`src/rtl/daq_ram_ctrl_if.sv`:
```
// Bus bundle for the DAQ circular-buffer controller: writer, reader, status and RAM pins.
// slave = controller side, master = system/RAM side.
interface daq_ram_ctrl_if #(
  parameter int ADDR_W = 10,
  parameter int DATA_W = 8
);
  logic              flush;
  logic              wr_valid;
  logic [DATA_W-1:0] wr_data;
  logic              wr_ready;
  logic              rd_req;
  logic              rd_ready;
  logic [DATA_W-1:0] rd_data;
  logic              rd_valid;
  logic [ADDR_W:0]   level;
  logic              empty;
  logic              full;
  logic [7:0]        drop_count;
  logic              ram_ce;
  logic              ram_we;
  logic [ADDR_W-1:0] ram_addr;
  logic [DATA_W-1:0] ram_din;
  logic [DATA_W-1:0] ram_q;
  logic              ram_rst;

  modport slave (
    input  flush, wr_valid, wr_data, rd_req, ram_q,
    output wr_ready, rd_ready, rd_data, rd_valid, level, empty, full, drop_count,
           ram_ce, ram_we, ram_addr, ram_din, ram_rst
  );

  modport master (
    output flush, wr_valid, wr_data, rd_req, ram_q,
    input  wr_ready, rd_ready, rd_data, rd_valid, level, empty, full, drop_count,
           ram_ce, ram_we, ram_addr, ram_din, ram_rst
  );
endinterface

```
`src/rtl/daq_ram_ctrl.sv`:
```
// Circular-buffer controller for a single-port DAQ sample RAM, one access per clock.
// Optional macro DAQ_RAM_CTRL_DROP_EN: discard and count writes arriving while full.
module daq_ram_ctrl #(
  parameter int ADDR_W = 10,
  parameter int DATA_W = 8,
  parameter bit RR_ARB = 1'b1
) (
  input logic           clk,
  input logic           rst_n,
  daq_ram_ctrl_if.slave bus
);
  localparam int DEPTH = 2 ** ADDR_W;

  // Encoding chosen so ram_ce/ram_we are direct flop bits (glitch-free RAM control).
  typedef enum logic [1:0] {
    ISSUE_IDLE = 2'b00,
    ISSUE_RD   = 2'b01,
    ISSUE_WR   = 2'b11
  } issue_e;

  issue_e            state, state_nxt;
  logic [ADDR_W-1:0] wptr, rptr;
  logic [ADDR_W:0]   level_r, level_nxt;
  logic              empty_r, full_r;
  logic              last_wr;
  logic              rd_pend;
  logic              w_room, w_el, r_el, wr_rdy, rd_rdy;
  logic              acc_w, acc_r, store_w;

`ifdef DAQ_RAM_CTRL_DROP_EN
  assign w_room = 1'b1;
`else
  assign w_room = ~full_r;
`endif

  // Readies only look at registered flags and the opposite side's request.
  assign w_el    = bus.wr_valid & w_room & ~bus.flush;
  assign r_el    = bus.rd_req & ~empty_r & ~bus.flush;
  assign wr_rdy  = ~bus.flush & w_room & ~(r_el & RR_ARB & last_wr);
  assign rd_rdy  = ~bus.flush & ~empty_r & ~(w_el & (~RR_ARB | ~last_wr));
  assign acc_w   = bus.wr_valid & wr_rdy;
  assign acc_r   = bus.rd_req & rd_rdy;
  assign store_w = acc_w & ~full_r;

  always_comb begin
    level_nxt = level_r;
    if (bus.flush)    level_nxt = '0;
    else if (store_w) level_nxt = level_r + 1'b1;
    else if (acc_r)   level_nxt = level_r - 1'b1;
  end

  always_ff @(posedge clk or negedge rst_n) begin
    if (!rst_n) state <= ISSUE_IDLE;
    else        state <= state_nxt;
  end

  always_comb begin
    state_nxt = ISSUE_IDLE;
    if (store_w)    state_nxt = ISSUE_WR;
    else if (acc_r) state_nxt = ISSUE_RD;
  end

  always_comb begin
    bus.ram_ce = state[0];
    bus.ram_we = state[1];
  end

  always_ff @(posedge clk or negedge rst_n) begin
    if (!rst_n) begin
      wptr         <= '0;
      rptr         <= '0;
      level_r      <= '0;
      empty_r      <= 1'b1;
      full_r       <= 1'b0;
      last_wr      <= 1'b0;
      rd_pend      <= 1'b0;
      bus.ram_addr <= '0;
      bus.ram_din  <= '0;
      bus.rd_data  <= '0;
      bus.rd_valid <= 1'b0;
    end else begin
      if (bus.flush) begin
        wptr <= '0;
        rptr <= '0;
      end else if (store_w) begin
        wptr         <= wptr + 1'b1;
        bus.ram_addr <= wptr;
        bus.ram_din  <= bus.wr_data;
      end else if (acc_r) begin
        rptr         <= rptr + 1'b1;
        bus.ram_addr <= rptr;
      end
      level_r <= level_nxt;
      empty_r <= (level_nxt == '0);
      full_r  <= (level_nxt == (ADDR_W+1)'(DEPTH));
      if (acc_w | acc_r) last_wr <= acc_w;
      // RAM samples the address one edge after issue; Q is captured the edge after that.
      rd_pend      <= (state == ISSUE_RD);
      bus.rd_valid <= rd_pend;
      if (rd_pend) bus.rd_data <= bus.ram_q;
    end
  end

`ifdef DAQ_RAM_CTRL_DROP_EN
  always_ff @(posedge clk or negedge rst_n) begin
    if (!rst_n)                                      bus.drop_count <= '0;
    else if (acc_w && full_r && bus.drop_count != 8'hFF) bus.drop_count <= bus.drop_count + 1'b1;
  end
`else
  assign bus.drop_count = '0;
`endif

  assign bus.wr_ready = wr_rdy;
  assign bus.rd_ready = rd_rdy;
  assign bus.level    = level_r;
  assign bus.empty    = empty_r;
  assign bus.full     = full_r;
  assign bus.ram_rst  = ~rst_n;
endmodule

```
`src/flat_wrapper.sv`:
```
// flat-port wrapper written by rule: the top's interface ports become plain ports
module daq_ram_ctrl_flat 
#(
  parameter int ADDR_W = 10,
  parameter int DATA_W = 8,
  parameter bit RR_ARB = 1'b1
)
  (clk, rst_n, bus_flush, bus_wr_valid, bus_wr_data, bus_rd_req, bus_ram_q, bus_wr_ready, bus_rd_ready, bus_rd_data, bus_rd_valid, bus_level, bus_empty, bus_full, bus_drop_count, bus_ram_ce, bus_ram_we, bus_ram_addr, bus_ram_din, bus_ram_rst);
  daq_ram_ctrl_if #(.ADDR_W(ADDR_W), .DATA_W(DATA_W)) bus_i ();
  input logic clk;
  input logic rst_n;
  input wire logic [$bits(bus_i.flush)-1:0] bus_flush;
  input wire logic [$bits(bus_i.wr_valid)-1:0] bus_wr_valid;
  input wire logic [$bits(bus_i.wr_data)-1:0] bus_wr_data;
  input wire logic [$bits(bus_i.rd_req)-1:0] bus_rd_req;
  input wire logic [$bits(bus_i.ram_q)-1:0] bus_ram_q;
  output wire logic [$bits(bus_i.wr_ready)-1:0] bus_wr_ready;
  output wire logic [$bits(bus_i.rd_ready)-1:0] bus_rd_ready;
  output wire logic [$bits(bus_i.rd_data)-1:0] bus_rd_data;
  output wire logic [$bits(bus_i.rd_valid)-1:0] bus_rd_valid;
  output wire logic [$bits(bus_i.level)-1:0] bus_level;
  output wire logic [$bits(bus_i.empty)-1:0] bus_empty;
  output wire logic [$bits(bus_i.full)-1:0] bus_full;
  output wire logic [$bits(bus_i.drop_count)-1:0] bus_drop_count;
  output wire logic [$bits(bus_i.ram_ce)-1:0] bus_ram_ce;
  output wire logic [$bits(bus_i.ram_we)-1:0] bus_ram_we;
  output wire logic [$bits(bus_i.ram_addr)-1:0] bus_ram_addr;
  output wire logic [$bits(bus_i.ram_din)-1:0] bus_ram_din;
  output wire logic [$bits(bus_i.ram_rst)-1:0] bus_ram_rst;
  assign bus_i.flush = bus_flush;
  assign bus_i.wr_valid = bus_wr_valid;
  assign bus_i.wr_data = bus_wr_data;
  assign bus_i.rd_req = bus_rd_req;
  assign bus_i.ram_q = bus_ram_q;
  assign bus_wr_ready = bus_i.wr_ready;
  assign bus_rd_ready = bus_i.rd_ready;
  assign bus_rd_data = bus_i.rd_data;
  assign bus_rd_valid = bus_i.rd_valid;
  assign bus_level = bus_i.level;
  assign bus_empty = bus_i.empty;
  assign bus_full = bus_i.full;
  assign bus_drop_count = bus_i.drop_count;
  assign bus_ram_ce = bus_i.ram_ce;
  assign bus_ram_we = bus_i.ram_we;
  assign bus_ram_addr = bus_i.ram_addr;
  assign bus_ram_din = bus_i.ram_din;
  assign bus_ram_rst = bus_i.ram_rst;
  daq_ram_ctrl #(.ADDR_W(ADDR_W), .DATA_W(DATA_W), .RR_ARB(RR_ARB)) u_core (.clk(clk), .rst_n(rst_n), .bus(bus_i));
endmodule
```
`config.mk`:
```
export PLATFORM = asap7
export DESIGN_NAME = daq_ram_ctrl_flat
export DESIGN_NICKNAME = d
export VERILOG_FILES = /design/src/rtl/daq_ram_ctrl_if.sv /design/src/rtl/daq_ram_ctrl.sv /design/src/flat_wrapper.sv
export SDC_FILE = /design/constraint.sdc
export NUM_CORES = 1
export LEC_CHECK = 0
export ABC_CLOCK_PERIOD_IN_PS = 380
export BUFFER_PORTS_ARGS = -buffer_cell BUFx4_ASAP7_75t_R
export CAP_MARGIN = 10
export CORE_ASPECT_RATIO = 1.4
export CORE_MARGIN = 1
export CORE_UTILIZATION = 50
export CORNER = BC
export CTS_BUF_LIST = BUFx8_ASAP7_75t_R BUFx16f_ASAP7_75t_R
export CTS_CLUSTER_DIAMETER = 20
export DETAILED_ROUTE_END_ITERATION = 12
export MAX_ROUTING_LAYER = M5
export PLACE_DENSITY = 0.75
export REMOVE_ABC_BUFFERS = 1
export SLEW_MARGIN = 20
export SYNTH_ARGS = -nofsm -noshare
export SYNTH_HDL_FRONTEND = slang
export SYNTH_SLANG_ARGS = --single-unit
```
`constraint.sdc`:
```
# times in ps, capacitances in fF
create_clock -name clk -period 380 [get_ports clk]
set_input_delay 38 -clock clk [delete_from_list [all_inputs] [get_ports clk]]
set_output_delay 38 -clock clk [all_outputs]
set_load 0.5 [all_outputs]
```
After elaboration in Yosys (flattened, before gate mapping)
Cells that the tools add are included.

operators by class
  add/sub/neg operators = 4
  reduce and logical (&&, ||, !) cells = 7
  equality and inequality tests = 3
  multiplexer cells = 12
  bitwise logic cells = 21

operators with widths
  kind                                                                   number
  10-bit 2-to-1 mux                                                      7
  11-bit 2-to-1 mux                                                      3
  10-bit by 1-bit adder with 10-bit output (second input constant)       2
  1-bit AND                                                              13
  11-bit by 1-bit adder with 11-bit output (second input constant)       1
  11-bit == test (second input constant)                                 1
  11-bit zero test                                                       1
  11-bit by 1-bit subtractor with 11-bit output (second input constant)  1
  1-bit NOT                                                              7
  2-bit AND reduction                                                    3
  2-bit nonzero test                                                     3
  2-bit by 1-bit == test with 1-bit output (second input constant)       1
  2-bit 2-to-1 mux                                                       1
  2-bit inequality test (second input constant)                          1
  1-bit 2-to-1 mux                                                       1
  1-bit OR                                                               1

storage, ports and cells
  word-level logic and storage cells = 59
  bits in registers = 64
  input port bits = 21
  output and inout port bits = 53

Longest topological paths before layout
Gate-level depths: netlist (run 1).

  word-level depth = 11
  mapped depth = 8
  depth with buffers taken out = 8

Worst setup path after synthesis (run 1)
OpenSTA, ideal clock, no wires.

  path kind = register to register
  from = reg u_core.full_r (netlist: u_core.bus.full)
  to = reg u_core.rptr[9]
  setup time = 14.6 ps
  required time = 365.4 ps
  arrival time = 239.4 ps
  path buffers = 0
  path slack = 126.0 ps
  period minus slack after synthesis = 254.0 ps
  stages on the path, launching flop included = 8
  cells stage by stage = DFFASRHQNx1 -> AND3x1 -> OR5x1 -> OR4x1 -> OR3x1 -> OR3x1 -> XOR2x2 -> AND2x2

on the way
  word-level cells in the longest chain between the ends = 9
  elaborated cells on any way between the ends = 14
  those cells by class = eq/ne (1); bitwise (11); reduce/logical (2)

ends and longest elaborated chain
  what                                      RTL line                                text
  start, declared                           daq_ram_ctrl.sv:24                      logic empty_r, full_r;
  start signal, assigned                    daq_ram_ctrl.sv:95                      full_r <= (level_nxt == (ADDR_W+1)'(DEPTH));
  1-bit NOT (*)                             daq_ram_ctrl.sv:33, daq_ram_ctrl.sv:43
  1-bit AND (2 in a row)                    daq_ram_ctrl.sv:37                      assign w_el = bus.wr_valid & w_room & ~bus.flush;
  1-bit AND                                 daq_ram_ctrl.sv:40                      assign rd_rdy = ~bus.flush & ~empty_r & ~(w_el & (~RR_ARB | ~last_wr));
  1-bit NOT                                 daq_ram_ctrl.sv:40
  1-bit AND                                 daq_ram_ctrl.sv:40
  1-bit AND                                 daq_ram_ctrl.sv:42                      assign acc_r = bus.rd_req & rd_rdy;
  2-bit nonzero test (no source line)       --
  2-bit AND reduction (no source line) (*)  --
  end signal, assigned                      daq_ram_ctrl.sv:90                      rptr <= rptr + 1'b1;
  end, declared                             daq_ram_ctrl.sv:22                      logic [ADDR_W-1:0] wptr, rptr;

Mark *: on every way between the ends. The rest lies on a longest branch, timed or not.
A chain may end at the register's enable or synchronous reset.

Worst setup path after layout (run 1)
  from = reg u_core.empty_r (netlist: u_core.bus.empty)
  to = reg u_core.wptr[9]

on the way
  word-level cells in the longest chain between the ends = 9

ends and longest elaborated chain
  what                                 RTL line            text
  start, declared                      daq_ram_ctrl.sv:24
  start signal, assigned               daq_ram_ctrl.sv:94  empty_r <= (level_nxt == '0);
  1-bit NOT                            daq_ram_ctrl.sv:38  assign r_el = bus.rd_req & ~empty_r & ~bus.flush;
  1-bit AND (2 in a row)               daq_ram_ctrl.sv:38
  1-bit AND                            daq_ram_ctrl.sv:39  assign wr_rdy = ~bus.flush & w_room & ~(r_el & RR_ARB & last_wr);
  1-bit NOT                            daq_ram_ctrl.sv:39
  1-bit AND                            daq_ram_ctrl.sv:39
  1-bit AND                            daq_ram_ctrl.sv:41  assign acc_w = bus.wr_valid & wr_rdy;
  1-bit AND                            daq_ram_ctrl.sv:43  assign store_w = acc_w & ~full_r;
  2-bit nonzero test (no source line)  --
  end signal, assigned                 daq_ram_ctrl.sv:86  wptr <= wptr + 1'b1;
  end, declared                        daq_ram_ctrl.sv:22

Every way passes these cells.

==> results_dict.tcl, run 1 <==
set metrics [dict create \
    syn_inst 331 \
    timing.final.crit_share 0.719 \
    tightest_slew_ps 139 \
    yosysTopAreaCellShare 0.507 \
    whs_ps 9.28 \
    ctsHoldBuffers 0 \
    setup_violations 0 \
    ys_seq_area_frac 0.507 \
    slew_headroom 0.565 \
    clk_path_buf_depth 2 \
    gp_congestion 0.561 \
    drc 0 \
    hold_viol_final 0 \
    fp-row-count 42 \
    r2r_start "u_core.bus.empty" \
    p_switching_mw 0.287 \
    yosys-top-cells-area "DFFASRHQNx1 51%, AO21x1 5.1%, AND2x2 4.8%" \
    n_antenna_cell 0 \
    power.density_nw_per_um2 15300 \
    synthSimpleGateAreaFrac 0.241 \
    fin_ws_ps 107 \
    crit_fanout 16 \
    pin_count 74 \
    dpl.hpwl_um 665 \
    synthAdderAreaFrac 0 \
    r2r_slack_ps 107 \
    critPathLaunch "u_core.bus.empty" \
    start_kind "register" \
    wirelength_um 897 \
    drt_first_pass_iters 4 \
    initial_core_util 0.514 \
    yosysWarnings 1 \
    period_minus_slack_ps 273 \
    drv_cap 0 \
    grt_max_degree 66 \
    die_x_um 10.3 \
    slew_viol_final 0 \
    synth_area_per_cell_um2 0.145 \
    final_net_count 478 \
    cts_tree "done" \
    synth_compound_area_frac 0.132 \
    die_area_um2 139 \
    dr.max_layer_used "M5" \
    hold_class "input pin to asynchronous set/reset pin" \
    wl_m3_um 445 \
    rsz0062_at_grt "no" \
    fill_cells 505 \
    layout_commonest_cell "BUFx4" \
    critical_path.endpoint_type "register" \
    critical_path_class "register to register" \
    swShare 0.308 \
    grt_pass1_wl_um 1490 \
    layout-drive-gt1-share 0.314 \
    post-cts-setup-buffers 0 \
    htree_levels 3 \
    synth_seq_cells 64 \
    tns_ps 0 \
    outcome "finished, final reports clean" \
    core_area_um2 93.1 \
    cts_root_buffer "BUFx8" \
    p_seq_frac 0.338 \
    viasPerCell 6.07 \
    fin_skew_ps 2.68 \
    reg2reg_depth 7 \
    globalRoute.totalOverflow 0 \
    pwr-share-clk 0.278 \
    clkSinkCount 64 \
    combPwrFrac 0.384 \
    wl_m4_um 80 \
    fmax_mhz 3660 \
    area_growth_pct 27.7 \
    num_vias 3315 \
    synth_xor_area_frac 0.0341 \
    grt_use_total 0.108 \
    detail_route.wl_per_cell_um 1.64 \
    numPortBuffers 65 \
    internal-power_mw 0.646 \
    synth_comb_area_leader "simple AND/OR/NAND/NOR gates" \
    clk_latency_ps 41 \
    pre_cts_ws_ps 107 \
    ant_nets 0 \
    worst-endpoint-required_ps 406 \
    grt_pass1_vias 3136 \
    clk_pin_slew_worst_paths_ps 10 \
    cp.arrival_ps 299 \
    mostFrequentLayoutCells "65 x BUFx4, 64 x DFFASRHQNx1, 64 x TIEHIx1, 52 x INVx1, 28 x AO21x1" \
    drt_iter0_drc 84 \
    cts_resized 0 \
    die_y_um 13.6 \
    cts_buffers 9 \
    synthesis.area_um2 47.8 \
    synth_top_cell_by_area "DFFASRHQNx1" \
    wl_m2_um 334 \
    vdd_drop_max_mv 3.44 \
    reg2reg_to "u_core.wptr[9]" \
    p_leak_nw 29.5 \
    ys_types 31 \
]
power by group through the flow:
stage	combinational (mW)	sequential (mW)	clock [mW]
3_3_place_gp	0.356	0.318	0
3_5_place_dp	0.359	0.319	0
4_1_cts	0.361	0.315	0.262
2_1_floorplan	0.227	0.312	0
5_1_grt	0.376	0.319	0.270
6_report	0.358	0.315	0.260
cell usage after synthesis:
cell type / instances
OR4x1: 9
BUFx2: 19
OA33x2: 1
NAND2x1: 24
OA21x2: 7
DFFASRHQNx1: 64
AND4x1: 4
OR2x2: 10
AOI22x1: 3
INVx2: 2
AO21x1: 28
OR3x1: 13
OAI22x1: 7
NOR2x1: 6
TIEHIx1: 1
INVx1: 51
AO221x1: 1
AND5x2: 1
OR5x1: 4
NOR2x2: 1
BUFx3: 3
OAI21x1: 3
XNOR2x2: 4
XNOR2x1: 2
AND2x2: 26
XOR2x2: 4
AND3x1: 22
OA211x2: 5
AO211x2: 2
NAND3x1: 3
TIELOx1: 1
stage by stage:
step           power (mW)  cell area, µm²   util  cells
3_3_place_gp        0.674            58.5  0.629    530
4_1_cts             0.938            61.1  0.656    546
3_5_place_dp        0.678            58.5  0.629    530
6_report            0.934            61.1  0.656    546
2_1_floorplan       0.539            49.3      -    379
5_1_grt             0.965            61.1  0.656    546
registers in the layout, summed over array words and instances (netlist names), 2 cells and up:
name and cells:
u_core.bus.level 11, u_core.bus.ram_addr 10, u_core.bus.ram_din 8, u_core.bus.rd_data 8, u_core.rptr 10, u_core.state 2
u_core.wptr 10
routing by layer:
layer  track usage  vias to the layer above
M3           0.163                      204
M7               -                        -
M1               -                     1254
M4          0.0293                       43
M2           0.181                     1814
M5          0.0371                        0
M6               -                        0
area by class of cell:
class	count	area [µm²]	share of cell area
clock inverters	2	0.131	0.00215
clock buffers	14	2.45	0.0401
inverters	53	2.35	0.0384
well taps	84	2.45	0.0401
tie cells	72	3.15	0.0516
repair buffers	67	6.81	0.111
flip-flops and latches	64	24.3	0.397
multi-input cells	190	19.5	0.319
critical path, stage by stage (launching register included):
cell and delay (ps):
DFFASRHQNx1 50, AND2x2 22, AO211x2 32, OR4x1 41, OR4x1 39, OR4x1 33, XOR2x2 26, AND2x2 14
worst max path at each step:
stage                  endpoint  slack (ps)  cells after the start
5_1_grt          u_core.wptr[9]         100                      7
4_1_cts          u_core.wptr[9]         107                      7
2_1_floorplan    u_core.wptr[9]         102                      7
3_3_place_gp   u_core.bus.empty         109                      8
6_report         u_core.wptr[9]         107                      7
3_5_place_dp     u_core.wptr[9]         107                      8
cell families after synthesis:
| logic type | count (synthesis) |
|---|---|
| DFF | 64 |
| other | 2 |
| xor gates and xnor gates | 10 |
| buffers and inverters | 75 |
| AOI/OAI and AO/OA | 57 |
| and+or+nand+nor | 123 |
Power figures use the tool's default switching activity.
==> run 2: changes to the inputs <==
--- a/config.mk
+++ b/config.mk
@@ -5,7 +5,7 @@
 export SDC_FILE = /design/constraint.sdc
 export NUM_CORES = 1
 export LEC_CHECK = 0
-export ABC_CLOCK_PERIOD_IN_PS = 380
+export ABC_CLOCK_PERIOD_IN_PS = 265
 export BUFFER_PORTS_ARGS = -buffer_cell BUFx4_ASAP7_75t_R
 export CAP_MARGIN = 10
 export CORE_ASPECT_RATIO = 1.4
==> constraint.sdc (replaced) <==
# times in ps, capacitances in fF
create_clock -name clk -period 265 [get_ports clk]
set_input_delay 26.5 -clock clk [delete_from_list [all_inputs] [get_ports clk]]
set_output_delay 26.5 -clock clk [all_outputs]
set_load 0.5 [all_outputs]
==> run 2 against run 1 <==
  * Non-clock buffer count up 13
  * Setup slack worse by 96 ps
  * Fmax up 7.5%
  * Worst hold slack worse by 5.2 ps
  * Total power up 37%
==> results_dict.tcl, run 2 (same netlist as run 1, synthesis figures left out) <==
set metrics [dict create \
    tightest_slew_ps 96.6 \
    grt_use_total 0.106 \
    die_area_um2 139 \
    p_total_mw 1.28 \
    htree_levels 3 \
    drt_first_pass_iters 3 \
    fin_skew_ps 1.93 \
    cts_root_buffer "BUFx8" \
    n_antenna_cell 0 \
    worst-endpoint-required_ps 291 \
    cts_tree "done" \
    grt_max_degree 46 \
    dp.cells 542 \
    power.density_nw_per_um2 20800 \
    dpl.hpwl_um 678 \
    globalRoute.totalOverflow 0 \
    setup_violations 0 \
    cp.arrival_ps 280 \
    gp_congestion 0.577 \
    clk_pin_slew_worst_paths_ps 11 \
    clkSinkCount 64 \
    ant_nets 0 \
    post-cts-setup-buffers 0 \
    period_minus_slack_ps 254 \
    die_x_um 10.3 \
    crit_fanout 4 \
    whs_ps 4.12 \
    slew_headroom 0.698 \
    reg2reg_depth 7 \
    mostFrequentLayoutCells "65 x BUFx4, 64 x DFFASRHQNx1, 64 x TIEHIx1, 52 x INVx1, 28 x AO21x1" \
    grt_pass1_vias 3173 \
    rsz0062_at_grt "no" \
    critical_path_class "register to register" \
    timing.final.crit_share 0.959 \
    final_net_count 491 \
    wl_m2_um 346 \
    cts_buffers 9 \
    initial_core_util 0.514 \
    dr.max_layer_used "M5" \
    cts_resized 0 \
    wl_m3_um 437 \
    fill_cells 510 \
    detail_route.wl_per_cell_um 1.59 \
    critical_path.endpoint_type "register" \
    p_leak_nw 30.4 \
    drt_iter0_drc 76 \
    vdd_drop_max_mv 4.61 \
    slew_viol_final 0 \
    fmax_mhz 3930 \
    wirelength_um 888 \
    layout_commonest_cell "BUFx4" \
    die_y_um 13.6 \
    outcome "finished, final reports clean" \
    clk_latency_ps 39 \
    stdcell_count 558 \
    drc 0 \
    fin_util 0.663 \
    clk_path_buf_depth 2 \
    drv_cap 0 \
    viasPerCell 5.99 \
    grt_pass1_wl_um 1460 \
    wl_m4_um 61 \
    area_growth_pct 28.9 \
    fp-row-count 42 \
    hold_class "input pin to asynchronous set/reset pin" \
    tns_ps 0 \
    hold_viol_final 0 \
    start_kind "register" \
    core_area_um2 93.1 \
    pin_count 74 \
    r2r_slack_ps 11 \
    num_vias 3344 \
    largest_register_ffs 11 \
    numPortBuffers 65 \
    layout-drive-gt1-share 0.331 \
]
-- run 2: changes by cell type in the layout (fill, tap and decap cells not counted) --
| cell | previous run | this run |
|---|---|---|
| INVx4 | 1 | 0 |
| INVx2 | 2 | 5 |
| INVx3 | 0 | 1 |
| BUFx3 | 2 | 14 |
| BUFx8 | 14 | 10 |
| BUFx2 | 0 | 1 |
-- run 2: timing repair --
item	in CTS	in global routing
endpoints found under the setup margin	0	0
hold endpoints to repair	18	0
hold buffers	1	0
-- run 2: worst paths after layout --
path	from	end
max in group asynchronous	rst_n	u_core.bus.rd_data[0]
min in group clk	bus_ram_q[2]	u_core.bus.rd_data[2]
min	rst_n	u_core.bus.rd_data[1]
max reg2reg	u_core.last_wr	u_core.rptr[9]
min reg2reg	u_core.bus.ram_addr[0]	u_core.bus.ram_addr[0]
max	u_core.last_wr	u_core.rptr[9]
-- run 2: power by group --
group          internal, mW  switching (mW)  total (mW)
logic                 0.311           0.217       0.528
registers             0.384          0.0621       0.446
clock network         0.176           0.130       0.306
total                 0.871           0.410        1.28
-- run 2: critical path, stage by stage, from the launching register on --
cell         delay [ps]
DFFASRHQNx1          50
AND3x1               22
OR5x1                36
OR4x1                36
OR3x1                31
OR3x1                26
XOR2x2               26
AND2x2               14
-- run 2: routing by layer --
metal | track usage | up-vias
M4 | 0.0182 | 40
M6 | - | 0
M3 | 0.160 | 203
M1 | - | 1279
M2 | 0.182 | 1822
M5 | 0.0386 | 0
M7 | - | -
-- run 2: cell type report --
| type | instances | area, µm² | area share |
|---|---|---|---|
| Tie cell | 72 | 3.15 | 0.0511 |
| Sequential cell | 64 | 24.3 | 0.393 |
| Timing Repair Buffer | 80 | 7.93 | 0.129 |
| Tap cell | 84 | 2.45 | 0.0397 |
| Clock buffer | 10 | 1.75 | 0.0284 |
| Clock inverter | 5 | 0.292 | 0.00473 |
| Inverter | 53 | 2.35 | 0.0381 |
| Multi-Input combinational cell | 190 | 19.5 | 0.316 |
-- run 2: stage by stage --
step                setup WS [ps]  cell area (µm²)
floorplan                   -13.3             49.3
global placement             16.1             59.6
detailed placement           14.0             59.6
CTS                          11.2             61.7
global route                 5.80             61.7
finish                       10.8             61.7
==> run 3: changes to the inputs <==
--- a/config.mk
+++ b/config.mk
@@ -5,6 +5,7 @@
 export SDC_FILE = /design/constraint.sdc
 export NUM_CORES = 1
 export LEC_CHECK = 0
+export ABC_AREA = 1
 export ABC_CLOCK_PERIOD_IN_PS = 265
 export BUFFER_PORTS_ARGS = -buffer_cell BUFx4_ASAP7_75t_R
 export CAP_MARGIN = 10
@@ -16,7 +17,7 @@
 export CTS_CLUSTER_DIAMETER = 20
 export DETAILED_ROUTE_END_ITERATION = 12
 export MAX_ROUTING_LAYER = M5
-export PLACE_DENSITY = 0.75
+export PLACE_DENSITY_LB_ADDON = 0.15
 export REMOVE_ABC_BUFFERS = 1
 export SLEW_MARGIN = 20
 export SYNTH_ARGS = -nofsm -noshare
==> run 3 against run 2 <==
  * Clock skew grew 0.62 ps
  * Non-clock buffer count shrank 4
  * Critical endpoint is now u_core.rptr[7]
  * Worst hold slack lost 0.84 ps
  * Die area grew 14%
  * Combinational power grew 23%
  * Sequential share of layout area shrank 4.5 points
  * Total power grew 11%
  * Global-route usage shrank 0.071 points
  * Synthesized cell count grew 24%
==> results_dict.tcl, run 3 <==
set metrics [dict create \
    dp.cells 626 \
    pwr-share-clk 0.225 \
    cp.arrival_ps 257 \
    critical_path.endpoint_type "register" \
    n_antenna_cell 0 \
    fp-row-count 46 \
    p_leak_nw 33.6 \
    syn_inst 412 \
    tns_ps 0 \
    ant_nets 0 \
    p_seq_frac 0.317 \
    globalRoute.totalOverflow 0 \
    post-cts-setup-buffers 0 \
    wl_m4_um 70 \
    cts_root_buffer "BUFx8" \
    area_growth_pct 24.2 \
    slew_viol_final 0 \
    grt_use_total 0.105 \
    vdd_drop_max_mv 4.77 \
    dpl.hpwl_um 782 \
    mostFrequentLayoutCells "70 x INVx1, 65 x BUFx4, 64 x DFFASRHQNx1, 64 x TIEHIx1, 59 x NOR2x1" \
    wirelength_um 1000 \
    detail_route.wl_per_cell_um 1.56 \
    start_kind "register" \
    pin_count 74 \
    worst-endpoint-required_ps 291 \
    internal-power_mw 0.877 \
    die_area_um2 159 \
    swShare 0.383 \
    numPortBuffers 65 \
    drv_cap 0 \
    core_area_um2 111 \
    layout-drive-gt1-share 0.278 \
    yosys-top-cells-area "DFFASRHQNx1 43%, NOR2x1 9.2%, NAND2x1 5.6%" \
    cp_slowest_stage_delay_ps 49 \
    period_minus_slack_ps 231 \
    yosysMostFrequentCell "INVx1" \
    rsz0062_at_grt "no" \
    ys_types 35 \
    hold_class "input pin to register" \
    initial_core_util 0.506 \
    power.density_nw_per_um2 20400 \
    hold_viol_final 0 \
    wl_m3_um 546 \
    fmax_mhz 4330 \
    die_x_um 10.9 \
    grt_pass1_vias 3681 \
    final_net_count 567 \
    ys.flop_type "DFFASRHQNx1" \
    fin_skew_ps 2.54 \
    slew_headroom 0.682 \
    synth_area_per_cell_um2 0.136 \
    combPwrFrac 0.458 \
    crit_fanout 10 \
    gp_congestion 0.581 \
    num_vias 3742 \
    synth_common_cells "70 x INVx1, 64 x DFFASRHQNx1, 59 x NOR2x1" \
    synthArstFlopShare 1.00 \
    die_y_um 14.5 \
    drt_first_pass_iters 3 \
    ys_seq_area_frac 0.433 \
    timing.final.crit_share 0.871 \
    clk_pin_slew_worst_paths_ps 12 \
    clk_latency_ps 40 \
    stdcell_count 643 \
    critical-path-top-delay-family "simple AND/OR/NAND/NOR gates" \
    p_switching_mw 0.544 \
    path_cells "NAND3x1, NAND3x2, INVx2, AND3x1, AND2x2, NAND2x1, OAI21x1, NAND2x1, NOR2x1" \
    critPathSlowestCell "DFFASRHQNx1" \
    htree_levels 3 \
    grt_pass1_wl_um 1670 \
    viasPerCell 5.82 \
    outcome "finished, final reports clean" \
    critical_path_class "register to register" \
    synth_top_cell_by_area "DFFASRHQNx1" \
    crit_top_cell "NAND2x1" \
    largest_register_ffs 11 \
    cts_buffers 9 \
    tightest_slew_ps 102 \
    yosysWarnings 1 \
    clkSinkCount 64 \
    drt_iter0_drc 64 \
    yosysTopAreaCellShare 0.433 \
    layout_commonest_cell "INVx1" \
    drc 0 \
    cts_tree "done" \
    setup_violations 0 \
    synth_seq_cells 64 \
    synthesis.area_um2 56.0 \
    grt_max_degree 38 \
    clk_path_buf_depth 2 \
    crit_buf_inv 1 \
    wl_m2_um 344 \
    fill_cells 646 \
]
## run 3: changes by cell type in the layout (fill, tap and decap cells not counted), moves of 12 or more
| cell | previous run | this run |
|---|---|---|
| OR3x1 | 13 | 1 |
| INVx1 | 52 | 70 |
| OAI21x1 | 3 | 22 |
| NAND2x1 | 24 | 36 |
| AOI21x1 | 0 | 21 |
| NOR2x1 | 6 | 59 |
| AND3x1 | 22 | 8 |
## run 3: per-layer routing
| metal | vias up | track usage | part of all wire |
|---|---|---|---|
| M7 | - | - | 0 |
| M6 | 0 | - | 0 |
| M2 | 2032 | 0.158 | 0.34 |
| M5 | 0 | 0.0322 | 0.041 |
| M4 | 55 | 0.0218 | 0.070 |
| M3 | 191 | 0.179 | 0.54 |
| M1 | 1464 | - | - |
## run 3: cell type report
type / count / area, µm² / area share
Inverter: 76 / 3.44 / 0.0495
Tap cell: 92 / 2.68 / 0.0386
Tie cell: 72 / 3.15 / 0.0453
Sequential cell: 64 / 24.3 / 0.349
Clock buffer: 9 / 1.57 / 0.0226
Timing Repair Buffer: 76 / 7.64 / 0.110
Multi-Input combinational cell: 247 / 26.3 / 0.378
Clock inverter: 7 / 0.554 / 0.00796
## run 3: power groups by stage
stage          combinational [mW]  clock, mW  sequential, mW
6_report                    0.650      0.320           0.451
5_1_grt                     0.686      0.334           0.456
4_1_cts                     0.656      0.324           0.451
3_5_place_dp                0.654          0           0.458
3_3_place_gp                0.648          0           0.456
2_1_floorplan               0.445          0           0.451
## run 3: final timing paths
path,start,to,slack (ps),depth (start not counted)
max reg2reg,u_core.bus.full,u_core.rptr[7],34,9
min in group asynchronous,rst_n,u_core.bus.ram_addr[8],5,2
max in group asynchronous,rst_n,u_core.bus.ram_din[6],184,3
min,bus_ram_q[1],u_core.bus.rd_data[1],3,2
max,u_core.bus.full,u_core.rptr[7],34,9
min reg2reg,u_core.state[0],u_core.rd_pend,39,1
## run 3: through the flow
| stage | area, µm² | total power [mW] | worst slack, ps | utilization | hold WS, ps |
|---|---|---|---|---|---|
| 2_1_floorplan | 57.1 | 0.897 | 9.13 | - | 0.708 |
| 3_3_place_gp | 67.4 | 1.10 | 41.3 | 0.609 | 38.4 |
| 3_5_place_dp | 67.4 | 1.11 | 36.9 | 0.609 | 38.1 |
| 4_1_cts | 69.6 | 1.43 | 35.6 | 0.629 | 2.57 |
| 5_1_grt | 69.6 | 1.48 | 23.9 | 0.629 | 1.38 |
| 6_report | 69.6 | 1.42 | 34.3 | 0.629 | 3.27 |
## run 3: cell families (layout without fill, tap and decap cells)
| group | Yosys count | in the layout | synth area share |
|---|---|---|---|
| xor gates and xnor gates | 8 | 8 | 0.0229 |
| buffers and inverters | 99 | 168 | 0.0961 |
| other | 2 | 72 | 0.00156 |
| DFF | 64 | 64 | 0.433 |
| AOI/OAI and AO/OA | 84 | 84 | 0.171 |
| and+or+nand+nor | 155 | 155 | 0.276 |
## run 3: timing repair
item | CTS | global route
resized for setup | 0 | 0
hold endpoints to repair | 26 | 0
hold buffers | 1 | 0
